**config.mk**
```make
export PLATFORM = asap7
export DESIGN_NAME = logic_cmp_unit_flat
export DESIGN_NICKNAME = d
export VERILOG_FILES = /design/src/rtl/logic_cmp_unit_pkg.sv /design/src/rtl/logic_cmp_unit_if.sv /design/src/rtl/logic_cmp_unit_flags.sv /design/src/rtl/logic_cmp_unit.sv /design/src/flat_wrapper.sv
export SDC_FILE = /design/constraint.sdc
export NUM_CORES = 1
export LEC_CHECK = 0
export ABC_AREA = 1
export BUFFER_PORTS_ARGS = -buffer_cell BUFx2_ASAP7_75t_R
export CAP_MARGIN = 20
export CORE_UTILIZATION = 45
export CORNER = BC
export CTS_CLUSTER_SIZE = 24
export DETAILED_ROUTE_END_ITERATION = 10
export PLACE_DENSITY_LB_ADDON = 0.2
export SLEW_MARGIN = 10
export SYNTH_ARGS = -nofsm -noshare
export SYNTH_HDL_FRONTEND = slang
export SYNTH_SLANG_ARGS = --single-unit
```
**constraint.sdc**
```tcl
# times in ps, capacitances in fF
create_clock -name clk -period 230 [get_ports clk]
set_input_delay 11.5 -clock clk [delete_from_list [all_inputs] [get_ports clk]]
set_output_delay 11.5 -clock clk [all_outputs]
set_load 3 [all_outputs]
```
**src/rtl/logic_cmp_unit_pkg.sv**
```systemverilog
// Shared opcode/state types for logic_cmp_unit; holds no WIDTH-dependent items.
package logic_pkg;

  localparam int LOGIC_OP_W = 4;

  typedef enum logic [LOGIC_OP_W-1:0] {
    OP_AND  = 4'd0,
    OP_OR   = 4'd1,
    OP_NOR  = 4'd2,
    OP_NOT1 = 4'd3,
    OP_NOT2 = 4'd4,
    OP_XOR  = 4'd5,
    OP_XNOR = 4'd6,
    OP_RSV7 = 4'd7,
    OP_SHL  = 4'd8,
    OP_SHR  = 4'd9,
    OP_ROL  = 4'd10,
    OP_ROR  = 4'd11
  } opcode_e;

  typedef enum logic [1:0] {
    ST_IDLE  = 2'd0,
    ST_SHIFT = 2'd1,
    ST_DONE  = 2'd2
  } state_e;

endpackage

```
**src/rtl/logic_cmp_unit_if.sv**
```systemverilog
// Request/result bus of logic_cmp_unit. cmp_signed exists only when LOGIC_SIGNED_CMP_EN is defined.
interface logic_cmp_unit_if #(
  parameter int WIDTH = 16
);
  import logic_pkg::*;

  logic                  in_valid;
  logic                  in_ready;
  logic [WIDTH-1:0]      op1;
  logic [WIDTH-1:0]      op2;
  logic [LOGIC_OP_W-1:0] opcode;
`ifdef LOGIC_SIGNED_CMP_EN
  logic                  cmp_signed;
`endif
  logic                  out_valid;
  logic                  out_ready;
  logic [WIDTH-1:0]      result;
  logic                  za, zb, eq, gt, lt, zr;

  modport master (
    output in_valid, op1, op2, opcode, out_ready,
`ifdef LOGIC_SIGNED_CMP_EN
    output cmp_signed,
`endif
    input  in_ready, out_valid, result, za, zb, eq, gt, lt, zr
  );

  modport slave (
    input  in_valid, op1, op2, opcode, out_ready,
`ifdef LOGIC_SIGNED_CMP_EN
    input  cmp_signed,
`endif
    output in_ready, out_valid, result, za, zb, eq, gt, lt, zr
  );

endinterface

```
**src/rtl/logic_cmp_unit_flags.sv**
```systemverilog
// Combinational operand compare flags; signed compare only when LOGIC_SIGNED_CMP_EN is defined.
module logic_cmp_flags #(
  parameter int WIDTH = 16
) (
  input  logic [WIDTH-1:0] i_a,
  input  logic [WIDTH-1:0] i_b,
`ifdef LOGIC_SIGNED_CMP_EN
  input  logic             i_signed,
`endif
  output logic             o_za,
  output logic             o_zb,
  output logic             o_eq,
  output logic             o_gt,
  output logic             o_lt
);

  assign o_za = (i_a == '0);
  assign o_zb = (i_b == '0);
  assign o_eq = (i_a == i_b);

`ifdef LOGIC_SIGNED_CMP_EN
  assign o_gt = i_signed ? ($signed(i_a) > $signed(i_b)) : (i_a > i_b);
  assign o_lt = i_signed ? ($signed(i_a) < $signed(i_b)) : (i_a < i_b);
`else
  assign o_gt = (i_a > i_b);
  assign o_lt = (i_a < i_b);
`endif

endmodule

```
**src/rtl/logic_cmp_unit.sv**
```systemverilog
// Logic/shift unit with compare flags and valid/ready handshake; shifts move one bit per cycle.
// Optional signed compare is enabled with LOGIC_SIGNED_CMP_EN.
module logic_cmp_unit
  import logic_pkg::*;
#(
  parameter int WIDTH = 16,
  parameter int SW    = $clog2(WIDTH)
) (
  input  logic            clk,
  input  logic            rst,
  logic_cmp_unit_if.slave bus
);

  state_e                r_state, w_state_nxt;
  logic [WIDTH-1:0]      r_a, r_b, r_work, r_result;
  logic [LOGIC_OP_W-1:0] r_opcode;
  logic [SW-1:0]         r_cnt;
  logic                  r_za, r_zb, r_eq, r_gt, r_lt, r_zr;
  logic                  w_accept, w_load, w_is_shift;
  logic [SW-1:0]         w_n;
  logic [WIDTH-1:0]      w_step, w_res, w_fa, w_fb;
  logic                  w_za, w_zb, w_eq, w_gt, w_lt;
`ifdef LOGIC_SIGNED_CMP_EN
  logic                  r_sgn, w_fs;
`endif

  function automatic logic [WIDTH-1:0] f_logic(input logic [WIDTH-1:0] a,
                                               input logic [WIDTH-1:0] b,
                                               input logic [LOGIC_OP_W-1:0] op);
    case (op)
      OP_AND:  f_logic = a & b;
      OP_OR:   f_logic = a | b;
      OP_NOR:  f_logic = ~(a | b);
      OP_NOT1: f_logic = ~a;
      OP_NOT2: f_logic = ~b;
      OP_XOR:  f_logic = a ^ b;
      OP_XNOR: f_logic = ~(a ^ b);
      OP_SHL, OP_SHR, OP_ROL, OP_ROR: f_logic = a;  // zero-distance shift
      default: f_logic = '0;
    endcase
  endfunction

  function automatic logic [WIDTH-1:0] f_step(input logic [WIDTH-1:0] w,
                                              input logic [LOGIC_OP_W-1:0] op);
    case (op)
      OP_SHL:  f_step = {w[WIDTH-2:0], 1'b0};
      OP_SHR:  f_step = {1'b0, w[WIDTH-1:1]};
      OP_ROL:  f_step = {w[WIDTH-2:0], w[WIDTH-1]};
      OP_ROR:  f_step = {w[0], w[WIDTH-1:1]};
      default: f_step = w;
    endcase
  endfunction

  assign w_is_shift = (bus.opcode[3:2] == 2'b10);
  assign w_n        = bus.op2[SW-1:0];
  assign w_step     = f_step(r_work, r_opcode);

  // Flags/result are loaded from live inputs when DONE is entered straight from IDLE.
  assign w_res = (r_state == ST_IDLE) ? f_logic(bus.op1, bus.op2, bus.opcode) : w_step;
  assign w_fa  = (r_state == ST_IDLE) ? bus.op1 : r_a;
  assign w_fb  = (r_state == ST_IDLE) ? bus.op2 : r_b;
`ifdef LOGIC_SIGNED_CMP_EN
  assign w_fs  = (r_state == ST_IDLE) ? bus.cmp_signed : r_sgn;
`endif

  logic_cmp_flags #(.WIDTH(WIDTH)) u_flags (
    .i_a      (w_fa),
    .i_b      (w_fb),
`ifdef LOGIC_SIGNED_CMP_EN
    .i_signed (w_fs),
`endif
    .o_za     (w_za),
    .o_zb     (w_zb),
    .o_eq     (w_eq),
    .o_gt     (w_gt),
    .o_lt     (w_lt)
  );

  always_ff @(posedge clk) begin
    if (rst) r_state <= ST_IDLE;
    else     r_state <= w_state_nxt;
  end

  always_comb begin
    w_state_nxt = r_state;
    w_accept    = 1'b0;
    w_load      = 1'b0;
    case (r_state)
      ST_IDLE: begin
        if (bus.in_valid) begin
          w_accept = 1'b1;
          if (w_is_shift && (w_n != '0)) begin
            w_state_nxt = ST_SHIFT;
          end else begin
            w_state_nxt = ST_DONE;
            w_load      = 1'b1;
          end
        end
      end
      ST_SHIFT: begin
        if (r_cnt == SW'(1)) begin
          w_state_nxt = ST_DONE;
          w_load      = 1'b1;
        end
      end
      ST_DONE: begin
        if (bus.out_ready) w_state_nxt = ST_IDLE;
      end
      default: w_state_nxt = ST_IDLE;
    endcase
  end

  always_ff @(posedge clk) begin
    if (rst) begin
      r_a      <= '0;
      r_b      <= '0;
      r_work   <= '0;
      r_opcode <= '0;
      r_cnt    <= '0;
      r_result <= '0;
      r_za     <= 1'b0;
      r_zb     <= 1'b0;
      r_eq     <= 1'b0;
      r_gt     <= 1'b0;
      r_lt     <= 1'b0;
      r_zr     <= 1'b0;
`ifdef LOGIC_SIGNED_CMP_EN
      r_sgn    <= 1'b0;
`endif
    end else begin
      if (w_accept) begin
        r_a      <= bus.op1;
        r_b      <= bus.op2;
        r_work   <= bus.op1;
        r_opcode <= bus.opcode;
        r_cnt    <= w_is_shift ? w_n : '0;
`ifdef LOGIC_SIGNED_CMP_EN
        r_sgn    <= bus.cmp_signed;
`endif
      end else if (r_state == ST_SHIFT) begin
        r_work <= w_step;
        r_cnt  <= r_cnt - SW'(1);
      end
      if (w_load) begin
        r_result <= w_res;
        r_za     <= w_za;
        r_zb     <= w_zb;
        r_eq     <= w_eq;
        r_gt     <= w_gt;
        r_lt     <= w_lt;
        r_zr     <= (w_res == '0);
      end
    end
  end

  assign bus.in_ready  = (r_state == ST_IDLE);
  assign bus.out_valid = (r_state == ST_DONE);
  assign bus.result    = r_result;
  assign bus.za        = r_za;
  assign bus.zb        = r_zb;
  assign bus.eq        = r_eq;
  assign bus.gt        = r_gt;
  assign bus.lt        = r_lt;
  assign bus.zr        = r_zr;

endmodule

```
**src/flat_wrapper.sv**
```systemverilog
// flat-port wrapper written by rule: the top's interface ports become plain ports
module logic_cmp_unit_flat import logic_pkg::*;
#(
  parameter int WIDTH = 16,
  parameter int SW    = $clog2(WIDTH)
)
  (clk, rst, bus_in_valid, bus_op1, bus_op2, bus_opcode, bus_out_ready, bus_in_ready, bus_out_valid, bus_result, bus_za, bus_zb, bus_eq, bus_gt, bus_lt, bus_zr);
  logic_cmp_unit_if #(.WIDTH(WIDTH)) bus_i ();
  input  logic clk;
  input  logic rst;
  input wire logic [$bits(bus_i.in_valid)-1:0] bus_in_valid;
  input wire logic [$bits(bus_i.op1)-1:0] bus_op1;
  input wire logic [$bits(bus_i.op2)-1:0] bus_op2;
  input wire logic [$bits(bus_i.opcode)-1:0] bus_opcode;
  input wire logic [$bits(bus_i.out_ready)-1:0] bus_out_ready;
  output wire logic [$bits(bus_i.in_ready)-1:0] bus_in_ready;
  output wire logic [$bits(bus_i.out_valid)-1:0] bus_out_valid;
  output wire logic [$bits(bus_i.result)-1:0] bus_result;
  output wire logic [$bits(bus_i.za)-1:0] bus_za;
  output wire logic [$bits(bus_i.zb)-1:0] bus_zb;
  output wire logic [$bits(bus_i.eq)-1:0] bus_eq;
  output wire logic [$bits(bus_i.gt)-1:0] bus_gt;
  output wire logic [$bits(bus_i.lt)-1:0] bus_lt;
  output wire logic [$bits(bus_i.zr)-1:0] bus_zr;
  assign bus_i.in_valid = bus_in_valid;
  assign bus_i.op1 = bus_op1;
  assign bus_i.op2 = bus_op2;
  assign bus_i.opcode = bus_opcode;
  assign bus_i.out_ready = bus_out_ready;
  assign bus_in_ready = bus_i.in_ready;
  assign bus_out_valid = bus_i.out_valid;
  assign bus_result = bus_i.result;
  assign bus_za = bus_i.za;
  assign bus_zb = bus_i.zb;
  assign bus_eq = bus_i.eq;
  assign bus_gt = bus_i.gt;
  assign bus_lt = bus_i.lt;
  assign bus_zr = bus_i.zr;
  logic_cmp_unit #(.WIDTH(WIDTH), .SW(SW)) u_core (.clk(clk), .rst(rst), .bus(bus_i));
endmodule
```
==> impl_metrics.yaml, run 1 <==
critical_path:
  crit_slowest_cell: "DFFHQNx2"
  end_kind: "flop"
  critPathArrivalTime_ps: 272
  critPathTopFamily: "simple AND/OR/NAND/NOR gates"
  rr_worst_depth: 11
  crit_fanout: 9
  cp.depth: 11
  worstSetupPathType: "reg2reg"
  max_stage_delay_ps: 51
  path_cells: "AND2x4 -> BUFx6f -> NAND2x1 -> OAI21x1 -> XOR2x1 -> NOR2x1 -> NAND2x1 -> NOR2x1 -> AOI21x1 -> BUFx3 -> AOI211x1"
  cp.required_ps: 270
  timing.critical_path.buf_inv: 2
  startpoint_type: "flop"
  worst-r2r-setup-slack_ps: -2
floorplan:
  dieArea_um2: 321
  core_um2: 249
  die_x_um: 17.9
  std_cell_rows: 58
  ios: 64
  die_h_um: 17.9
  start_util_pct: 45.8
cts:
  clock_latency_ps: 51
  cts_tree: "done"
  htreeDepth: 3
  cts_buffers: 9
  cts_max_path_buffers: 2
  clock_sinks: 80
  cts.clk_slew.worst_paths_ps: 22
  cts_root_buf: "BUFx4"
power:
  seqPwrFrac_pct: 29.4
  clockPowerShare_pct: 24.1
  p_comb_share_pct: 46.5
  switching_power_w: 0.000819
  power_density_nw_per_um2: 15900
  switching_share_pct: 38.1
  p_int_w: 0.00133
  peakVddDrop_mv: 4.91
  power_leakage_nw: 85.4
synthesis:
  syn_area_per_cell_um2: 0.113
  synthDistinctLibCells: 36
  synth_ff_type: "DFFHQNx1"
  synthArstFlopShare_pct: 0
  syn_nets: 1051
  syn-instance-count: 1011
  syn-cell-area_um2: 114
  yosysSeqAreaShare_pct: 20.5
  ys_warn_count: 1
  synth-seq-cells: 80
timing:
  setup_violations: 2
  drv_slew: 0
  post-route-min-period_ps: 232
  whs_ps: 1.35
  clock.fmax_mhz: 4310
  setup_slack_ps: -2.17
  fin_skew_ps: 3.38
  max-slew-margin-rel_pct: 50.3
  tightest_slew_ps: 159
  hold_violations: 0
  rsz0062_at_grt: "yes"
  fin_crit_sh_pct: 101
final_layout:
  syn2layout_area_growth_pct: 18.5
  layout-drive-gt1-share_pct: 32.6
  final_cells: 1311
  n_antenna_cell: 0
  nets: 1230
place:
  dp.cells: 1239
  hpwl_um: 2300
  gp_congestion: 0.608
  io_buffer_count: 63
  dp_slack_ps: -9.65
outcome:
  status: "finished with violations"
  failed_checks: "setup timing"
drt:
  drc_errors: 0
  vias: 9070
  ant_nets: 0
  via_per_inst: 6.92
  wl_per_cell_um: 2.19
  drt_iter0_drc: 129
  wl_um: 2880
  firstDrtPassIters: 4
global_route:
  grt_pass1_vias: 8248
  grt_max_degree: 47
  grt_pass1_wl_um: 4400
  grt_use_total_pct: 10.9
  grt.overflow.total: 0
run:
  maxCapViolCount: 0
hold_path:
  hp-class: "in2reg"
  hold_path_depth: 3
## per-stage QoR
step	setup TNS (ps)	utilization, %	cell area, um2	total power, W
CTS	-5.61	53.7	133	0.00213
global route	-34.1	54.3	135	0.00221
detailed placement	-179	51.1	127	0.00161
global placement	-67.7	51.1	127	0.00160
floorplan	0	-	114	0.00139
finish	-3.93	54.3	135	0.00215
## final timing paths
check / startpoint / endpoint
min: bus_op2[6] / u_core.r_b[6]
max: u_core.r_state[1] / u_core.bus.eq
min reg2reg: u_core.r_b[8] / u_core.r_b[8]
max reg2reg: u_core.r_state[1] / u_core.bus.eq
## sequential cells by signal (all words and copies together), names as in the netlist, 2 cells and up
name and cells:
u_core.r_cnt 4, u_core.r_work 16, u_core.r_b 16, u_core.bus.result 16, u_core.r_a 16, u_core.r_state 2, u_core.r_opcode 4
## cell families after synthesis
| logic type | after synthesis | synth area share, % |
|---|---|---|
| buffers and inverters | 181 | 9.50 |
| XOR/XNOR | 31 | 4.40 |
| AO/OA/AOI/OAI | 289 | 28.6 |
| flip-flops | 80 | 20.5 |
| AND/OR/NAND/NOR | 430 | 37.0 |
## layer usage
layer  vias to the layer above  routed length [um]  global-route usage [%]
M7                           -                   0                       0
M6                           0                   0                       0
M5                           0                  39                    1.71
M4                          53                 274                    2.36
M3                         473                1420                    22.1
M2                        4920                1140                    26.7
M1                        3624                   -                       -
## cell type report
class	instances	area, um2
sequential	80	23.4
tap	116	3.38
clock buffer	14	2.46
clock inverter	2	0.219
inverter	116	5.15
multi-input combinational	750	80.4
timing repair buffer	233	20.1
fill	1458	114
## power groups by stage
stage                     logic (W)  registers, W  clock network, W
after global routing        0.00104      0.000635          0.000535
after detailed placement   0.000954      0.000652                 0
after floorplan            0.000744      0.000646                 0
after global placement     0.000952      0.000652                 0
final                      0.000999      0.000632          0.000518
after CTS                  0.000978      0.000632          0.000521
## worst register-to-register path: cells and delay by family (launching register included)
family / cells / stage delay [ps]
xor+xnor: 1 / 25
flops: 1 / 51
buf+inv: 2 / 38
simple gates: 5 / 65
compound gates: 3 / 43
## synth_stat cells, types with 14 or more instances
| cell type | n | area share, % |
|---|---|---|
| INVx1 | 113 | 4.3 |
| NOR2x1 | 144 | 11 |
| AOI21x1 | 79 | 8.1 |
| AO21x1 | 48 | 3.7 |
| NAND3x1 | 34 | 4.8 |
| XNOR2x2 | 14 | 2.0 |
| NOR3x1 | 21 | 3.0 |
| DFFHQNx1 | 80 | 20 |
| XOR2x2 | 14 | 2.0 |
| NAND2x1 | 186 | 14 |
| AND2x2 | 15 | 1.2 |
| OA21x2 | 63 | 5.6 |
| OAI21x1 | 61 | 6.2 |
| BUFx2 | 47 | 3.0 |
## cells in the final DEF, fill, tap and decap left out, types with 11 or more instances in the layout
| cell | count |
|---|---|
| AOI21x1 | 79 |
| BUFx2 | 108 |
| OAI21x1 | 61 |
| NAND3x1 | 34 |
| AND3x1 | 11 |
| AOI211x1 | 11 |
| OA21x2 | 63 |
| AO21x1 | 48 |
| NAND2x1 | 179 |
| DFFHQNx1 | 78 |
| AND2x2 | 15 |
| BUFx3 | 104 |
| XOR2x2 | 14 |
| NOR2x1 | 141 |
| NOR3x1 | 21 |
| BUFx6f | 18 |
| OAI22x1 | 11 |
| XNOR2x2 | 14 |
| INVx1 | 111 |
## repair_timing
action	CTS	global route
setup buffers	5	6
pin swaps	2	13
hold endpoints to repair	39	1
gates resized for setup	4	19
hold buffers	44	1
setup endpoints to repair	27	31
No activity file was read; power rests on OpenSTA's default activity.
==> run 2: changes to the inputs <==
--- a/config.mk
+++ b/config.mk
@@ -6,7 +6,7 @@
 export NUM_CORES = 1
 export LEC_CHECK = 0
 export ABC_AREA = 1
-export BUFFER_PORTS_ARGS = -buffer_cell BUFx2_ASAP7_75t_R
+export BUFFER_PORTS_ARGS = -buffer_cell BUFx3_ASAP7_75t_R
 export CAP_MARGIN = 20
 export CORE_UTILIZATION = 45
 export CORNER = BC
==> run 2 against run 1 <==
Power fell by 2.4%. Sequential share of layout area barely moved. Sequential power barely moved. Final cell count fell by 0.23%. The flow still finishes with violations (setup timing). Highest routed layer unchanged.
==> impl_metrics.yaml, run 2 (synthesis results as in run 1) <==
drt:
  drc_errors: 0
  wl_per_cell_um: 2.19
  vias: 9098
  drt_iter0_drc: 147
  wl_um: 2870
  firstDrtPassIters: 3
  ant_nets: 0
  via_per_inst: 6.96
global_route:
  grt_pass1_vias: 8232
  grt_use_total_pct: 10.9
  grt_max_degree: 47
  grt.overflow.total: 0
  grt_pass1_wl_um: 4400
critical_path:
  critPathArrivalTime_ps: 274
  end_kind: "flop"
  startpoint_type: "flop"
  crit_fanout: 7
  max_stage_delay_ps: 53
  worstSetupPathType: "reg2reg"
  cp.required_ps: 268
  path_cells: "AND2x4 -> BUFx6f -> NAND2x1 -> OAI21x1 -> XOR2x2 -> NOR2x1 -> NAND2x1 -> NOR2x1 -> AOI21x1 -> OAI21x1 -> AOI21x1"
  crit_slowest_cell: "DFFHQNx2"
floorplan:
  ios: 64
  dieArea_um2: 321
  std_cell_rows: 58
  die_h_um: 17.9
  core_um2: 249
  die_x_um: 17.9
  start_util_pct: 45.8
cts:
  cts.clk_slew.worst_paths_ps: 20
  clock_sinks: 80
  cts_root_buf: "BUFx4"
  cts_max_path_buffers: 2
  cts_tree: "done"
  clock_latency_ps: 51
  cts_buffers: 9
  htreeDepth: 3
final_layout:
  syn2layout_area_growth_pct: 18.4
  n_antenna_cell: 0
  postLayoutCoreUtil_pct: 54.2
  final_cells: 1308
  final_common_cell: "NAND2x1"
  layout-drive-gt1-share_pct: 31.9
  nets: 1230
  layout_common_cells: "NAND2x1, BUFx3, NOR2x1, INVx1, AOI21x1"
power:
  switching_share_pct: 37.7
  power_density_nw_per_um2: 15600
  power_leakage_nw: 85.3
  seqPwrFrac_pct: 30.2
  clockPowerShare_pct: 22.2
  peakVddDrop_mv: 5.09
  p_comb_share_pct: 47.7
  switching_power_w: 0.000790
  p_int_w: 0.00131
place:
  dp.cells: 1221
  io_buffer_count: 63
  gp_congestion: 0.606
  hpwl_um: 2270
  dp_slack_ps: -4.38
timing:
  clock.fmax_mhz: 4230
  whs_ps: 2.16
  fin_crit_sh_pct: 103
  fin_skew_ps: 4.25
  max-slew-margin-rel_pct: 57.6
  setup_violations: 1
  tightest_slew_ps: 136
  drv_slew: 0
  setup_slack_ps: -6.47
  rsz0062_at_grt: "yes"
  hold_violations: 0
  post-route-min-period_ps: 236
  setup_tns_ps: -6.47
run:
  maxCapViolCount: 0
outcome:
  status: "finished with violations"
  failed_checks: "setup timing"
hold_path:
  hp-class: "in2reg"
-- run 2: cell count changes in the layout (fill, tap and decap cells not counted), moves of 3 or more --
cell	change
BUFx3	+44
NAND2x1	+3
BUFx2	-41
NAND2x2	-3
BUFx4f	-4
-- run 2: worst max-delay path, delay by kind of cell (launching register included) --
kind,cells,cell delay (ps)
AO/OA/AOI/OAI,4,51
XOR/XNOR,1,32
buffers and inverters,1,17
flip-flops,1,53
AND/OR/NAND/NOR,5,66
-- run 2: per-layer routing --
metal,routed length [um],track usage (%)
M2,1190,27.2
M3,1380,21.7
M4,246,2.09
M5,56,1.99
M6,0,0
M7,0,0
-- run 2: final cells by class --
type | instances | area [um2]
clock buffer | 13 | 2.26
fill | 1442 | 114
inverter | 116 | 5.12
multi-input combinational | 750 | 80.1
sequential | 80 | 23.4
tap | 116 | 3.38
timing repair buffer | 233 | 20.6
-- run 2: power by group through the flow --
stage | Clock [W] | Combinational (W) | Sequential, W
3_3_place_gp | 0 | 0.000954 | 0.000651
5_1_grt | 0.000478 | 0.00104 | 0.000635
3_5_place_dp | 0 | 0.000956 | 0.000651
2_1_floorplan | 0 | 0.000744 | 0.000646
4_1_cts | 0.000465 | 0.000989 | 0.000632
6_report | 0.000465 | 0.000999 | 0.000632
-- run 2: through the flow --
step / power (W) / area (um2)
2_1_floorplan: 0.00139 / 114
3_3_place_gp: 0.00160 / 127
3_5_place_dp: 0.00161 / 127
4_1_cts: 0.00209 / 134
5_1_grt: 0.00215 / 135
6_report: 0.00210 / 135
-- run 2: path summary, 6_finish.rpt --
check | to | startpoint | slack, ps | cells past startpoint
worst max-delay path | u_core.bus.gt | u_core.r_state[1] | -6 | 11
worst max register to register | u_core.bus.gt | u_core.r_state[1] | -6 | 11
worst min register to register | u_core.r_b[11] | u_core.r_b[11] | 38 | 1
worst min-delay path | u_core.r_b[5] | bus_op2[5] | 2 | 5
-- run 2: timing repair --
action                                  in CTS  in global routing
cloned                                       0                  1
gates resized for setup                      4                  7
endpoints found under the hold margin       41                  0
endpoints found under the setup margin       2                 20
pin swaps                                    2                  4
hold buffers                                67                  0
setup buffers                                1                  5
==> run 3: changes to the inputs <==
--- a/config.mk
+++ b/config.mk
@@ -12,8 +12,11 @@
 export CORNER = BC
 export CTS_CLUSTER_SIZE = 24
 export DETAILED_ROUTE_END_ITERATION = 10
+export HOLD_SLACK_MARGIN = 3.0
 export PLACE_DENSITY_LB_ADDON = 0.2
 export SLEW_MARGIN = 10
 export SYNTH_ARGS = -nofsm -noshare
 export SYNTH_HDL_FRONTEND = slang
+export SYNTH_HIERARCHICAL = 1
+export SYNTH_MINIMUM_KEEP_SIZE = 0
 export SYNTH_SLANG_ARGS = --single-unit
==> run 3 against run 2 <==
The run still ends with setup timing unresolved. Clock-buffer cell count is 1 lower. Register-to-register slack lost 17 ps. Non-clock buffer count fell by 15. Clock skew decreased by 0.70 ps. Hold slack improved by 3.7 ps. Sequential share of layout area rose by 0.50 points. Synthesized cell count down 2.2%. Combinational power down 8.1%. Largest cell class unchanged. Highest routed layer unchanged.
==> impl_metrics.yaml, run 3 <==
cts:
  cts.clk_slew.worst_paths_ps: 20
  cts_root_buf: "BUFx4"
  cts_buffers: 9
  cts_tree: "done"
  cts_max_path_buffers: 2
  clock_latency_ps: 50
  clock_sinks: 80
  htreeDepth: 3
synthesis:
  synth-seq-cells: 80
  yosysTopAreaCell: "DFFHQNx1"
  synthDistinctLibCells: 35
  synth_most_common_cell: "NAND2x1"
  syn_area_per_cell_um2: 0.111
  synth_ff_type: "DFFHQNx1"
  synth_top_cell_area_share_pct: 21.2
  synth_commonest_cells: "NAND2x1, NOR2x1, INVx1"
  syn-cell-area_um2: 110
  yosys-top-cells-area: "DFFHQNx1, NAND2x1, NOR2x1"
  ys_warn_count: 34
  syn_nets: 1029
  syn-instance-count: 989
  yosysSeqAreaShare_pct: 21.2
  synthArstFlopShare_pct: 0
critical_path:
  crit_top_cell: "OA21x2"
  startpoint_type: "flop"
  cp.required_ps: 273
  max_stage_delay_ps: 51
  worstSetupPathType: "reg2reg"
  cp.depth: 12
  path_cells: "AND2x4 -> BUFx6f -> NAND2x1 -> OA21x2 -> XOR2x2 -> NOR2x1 -> AOI21x1 -> OAI21x1 -> NAND2x1 -> AND2x4 -> OA21x2 -> OA21x2"
  end_kind: "flop"
  crit_fanout: 14
  critPathArrivalTime_ps: 296
  worst-r2r-setup-slack_ps: -23
  crit_slowest_cell: "DFFHQNx2"
  rr_worst_depth: 12
  timing.critical_path.buf_inv: 1
  critPathTopFamily: "simple AND/OR/NAND/NOR gates"
timing:
  tightest_slew_ps: 164
  max-slew-margin-rel_pct: 48.7
  whs_ps: 5.84
  clock.fmax_mhz: 3950
  fin_skew_ps: 3.55
  rsz0062_at_grt: "yes"
  setup_slack_ps: -23.0
  setup_violations: 21
  hold_violations: 0
  post-route-min-period_ps: 253
  fin_crit_sh_pct: 110
  drv_slew: 0
outcome:
  failed_checks: "setup timing"
  status: "finished with violations"
power:
  switching_power_w: 0.000744
  switching_share_pct: 39.0
  p_int_w: 0.00117
  clockPowerShare_pct: 19.7
  peakVddDrop_mv: 5.00
  seqPwrFrac_pct: 32.2
  p_comb_share_pct: 48.1
  power_density_nw_per_um2: 14600
  power_leakage_nw: 83.4
drt:
  ant_nets: 0
  drt_iter0_drc: 124
  via_per_inst: 6.74
  vias: 8656
  wl_per_cell_um: 2.18
  wl_um: 2790
  drc_errors: 0
  firstDrtPassIters: 3
place:
  gp_congestion: 0.599
  io_buffer_count: 63
  hpwl_um: 2190
floorplan:
  die_x_um: 17.6
  ios: 64
  core_um2: 239
  dieArea_um2: 310
  start_util_pct: 45.9
  std_cell_rows: 57
  die_h_um: 17.6
final_layout:
  n_antenna_cell: 0
  fillers: 1359
  nets: 1206
  layout-drive-gt1-share_pct: 34.9
  final_common_cell: "NAND2x1"
  layout_common_cells: "NAND2x1, BUFx3, NOR2x1, INVx1, OA21x2"
  syn2layout_area_growth_pct: 19.3
  postLayoutCoreUtil_pct: 54.7
run:
  maxCapViolCount: 0
global_route:
  grt.overflow.total: 0
  grt_use_total_pct: 11.3
  grt_pass1_vias: 7917
  grt_max_degree: 46
  grt_pass1_wl_um: 4280
hold_path:
  hold_path_depth: 3
  hp-class: "in2reg"
-- run 3: cell types whose count changed in the layout (fill, tap and decap cells not counted), sizes merged, moves of 5 or more --
cell,before,now
AND3,11,6
AO21,49,59
AOI21,79,73
AOI211,11,0
AOI22,3,11
BUF,246,230
INV,116,142
NAND2,188,179
NAND3,34,24
NOR3,21,16
OA21,63,80
OAI21,61,42
OAI22,11,16
-- run 3: layout make-up --
class	count	area, um2	share of cell area, %
clock buffers	12	1.50	1.15
clock inverters	3	0.467	0.356
inverters	140	6.47	4.94
multi-input cells	717	76.3	58.3
flip-flops and latches	80	23.3	17.8
well taps	114	3.32	2.54
repair buffers	218	19.5	14.9
-- run 3: stage by stage --
step / setup TNS, ps / std cells / worst slack [ps] / power [W] / area (um2)
finish: -100 / 1284 / -23.0 / 0.00191 / 131
global route: -245 / 1284 / -28.6 / 0.00196 / 131
CTS: -187 / 1280 / -19.6 / 0.00190 / 130
detailed placement: -343 / 1208 / -25.4 / 0.00151 / 123
global placement: -287 / 1208 / -23.0 / 0.00150 / 123
floorplan: -225 / 989 / -60.9 / 0.00132 / 111
-- run 3: cells by family after synthesis --
family	count (synthesis)	synth area share [%]
AOI/OAI and AO/OA	286	28.5
and+or+nand+nor	401	36.0
xor gates and xnor gates	29	4.37
buffers and inverters	192	9.75
DFF	80	21.2
adders and majority gates	1	0.120
-- run 3: power groups by stage --
stage,clock [W],combinational (W),sequential (W)
2_1_floorplan,0,0.000687,0.000630
3_3_place_gp,0,0.000869,0.000635
3_5_place_dp,0,0.000871,0.000635
4_1_cts,0.000379,0.000905,0.000615
5_1_grt,0.000391,0.000955,0.000617
6_report,0.000375,0.000918,0.000615
-- run 3: worst paths after layout --
kind                                         to               from
worst min register to register   u_core/r_b[14]     u_core/r_b[14]
worst min-delay path            u_core/r_cnt[1]                rst
worst max register to register    u_core/bus.lt  u_core/r_state[1]
worst max-delay path              u_core/bus.lt  u_core/r_state[1]
-- run 3: per-layer routing --
metal	up-vias	wire length, um	part of all wire [%]	track usage (%)
M7	-	0	0	0
M3	426	1400	50	23.4
M1	3510	-	-	-
M4	38	238	8.5	1.97
M6	0	0	0	0
M5	0	38	1.4	1.84
M2	4682	1120	40	27.1
-- run 3: what timing repair did --
| item | 4_1_cts | 5_1_grt |
|---|---|---|
| endpoints found under the setup margin | 24 | 26 |
| gates resized for setup | 9 | 14 |
| hold endpoints to repair | 55 | 0 |
| setup buffers | 4 | 4 |
| cloned | 2 | 0 |
| hold buffers | 51 | 0 |
| pin swaps | 3 | 3 |
-- run 3: worst reg2reg max path, stage by stage (launching register included) --
cell	delay (ps)
DFFHQNx2	51
AND2x4	23
BUFx6f	19
NAND2x1	14
OA21x2	20
XOR2x2	28
NOR2x1	9
AOI21x1	11
OAI21x1	10
NAND2x1	16
AND2x4	16
OA21x2	14
OA21x2	15
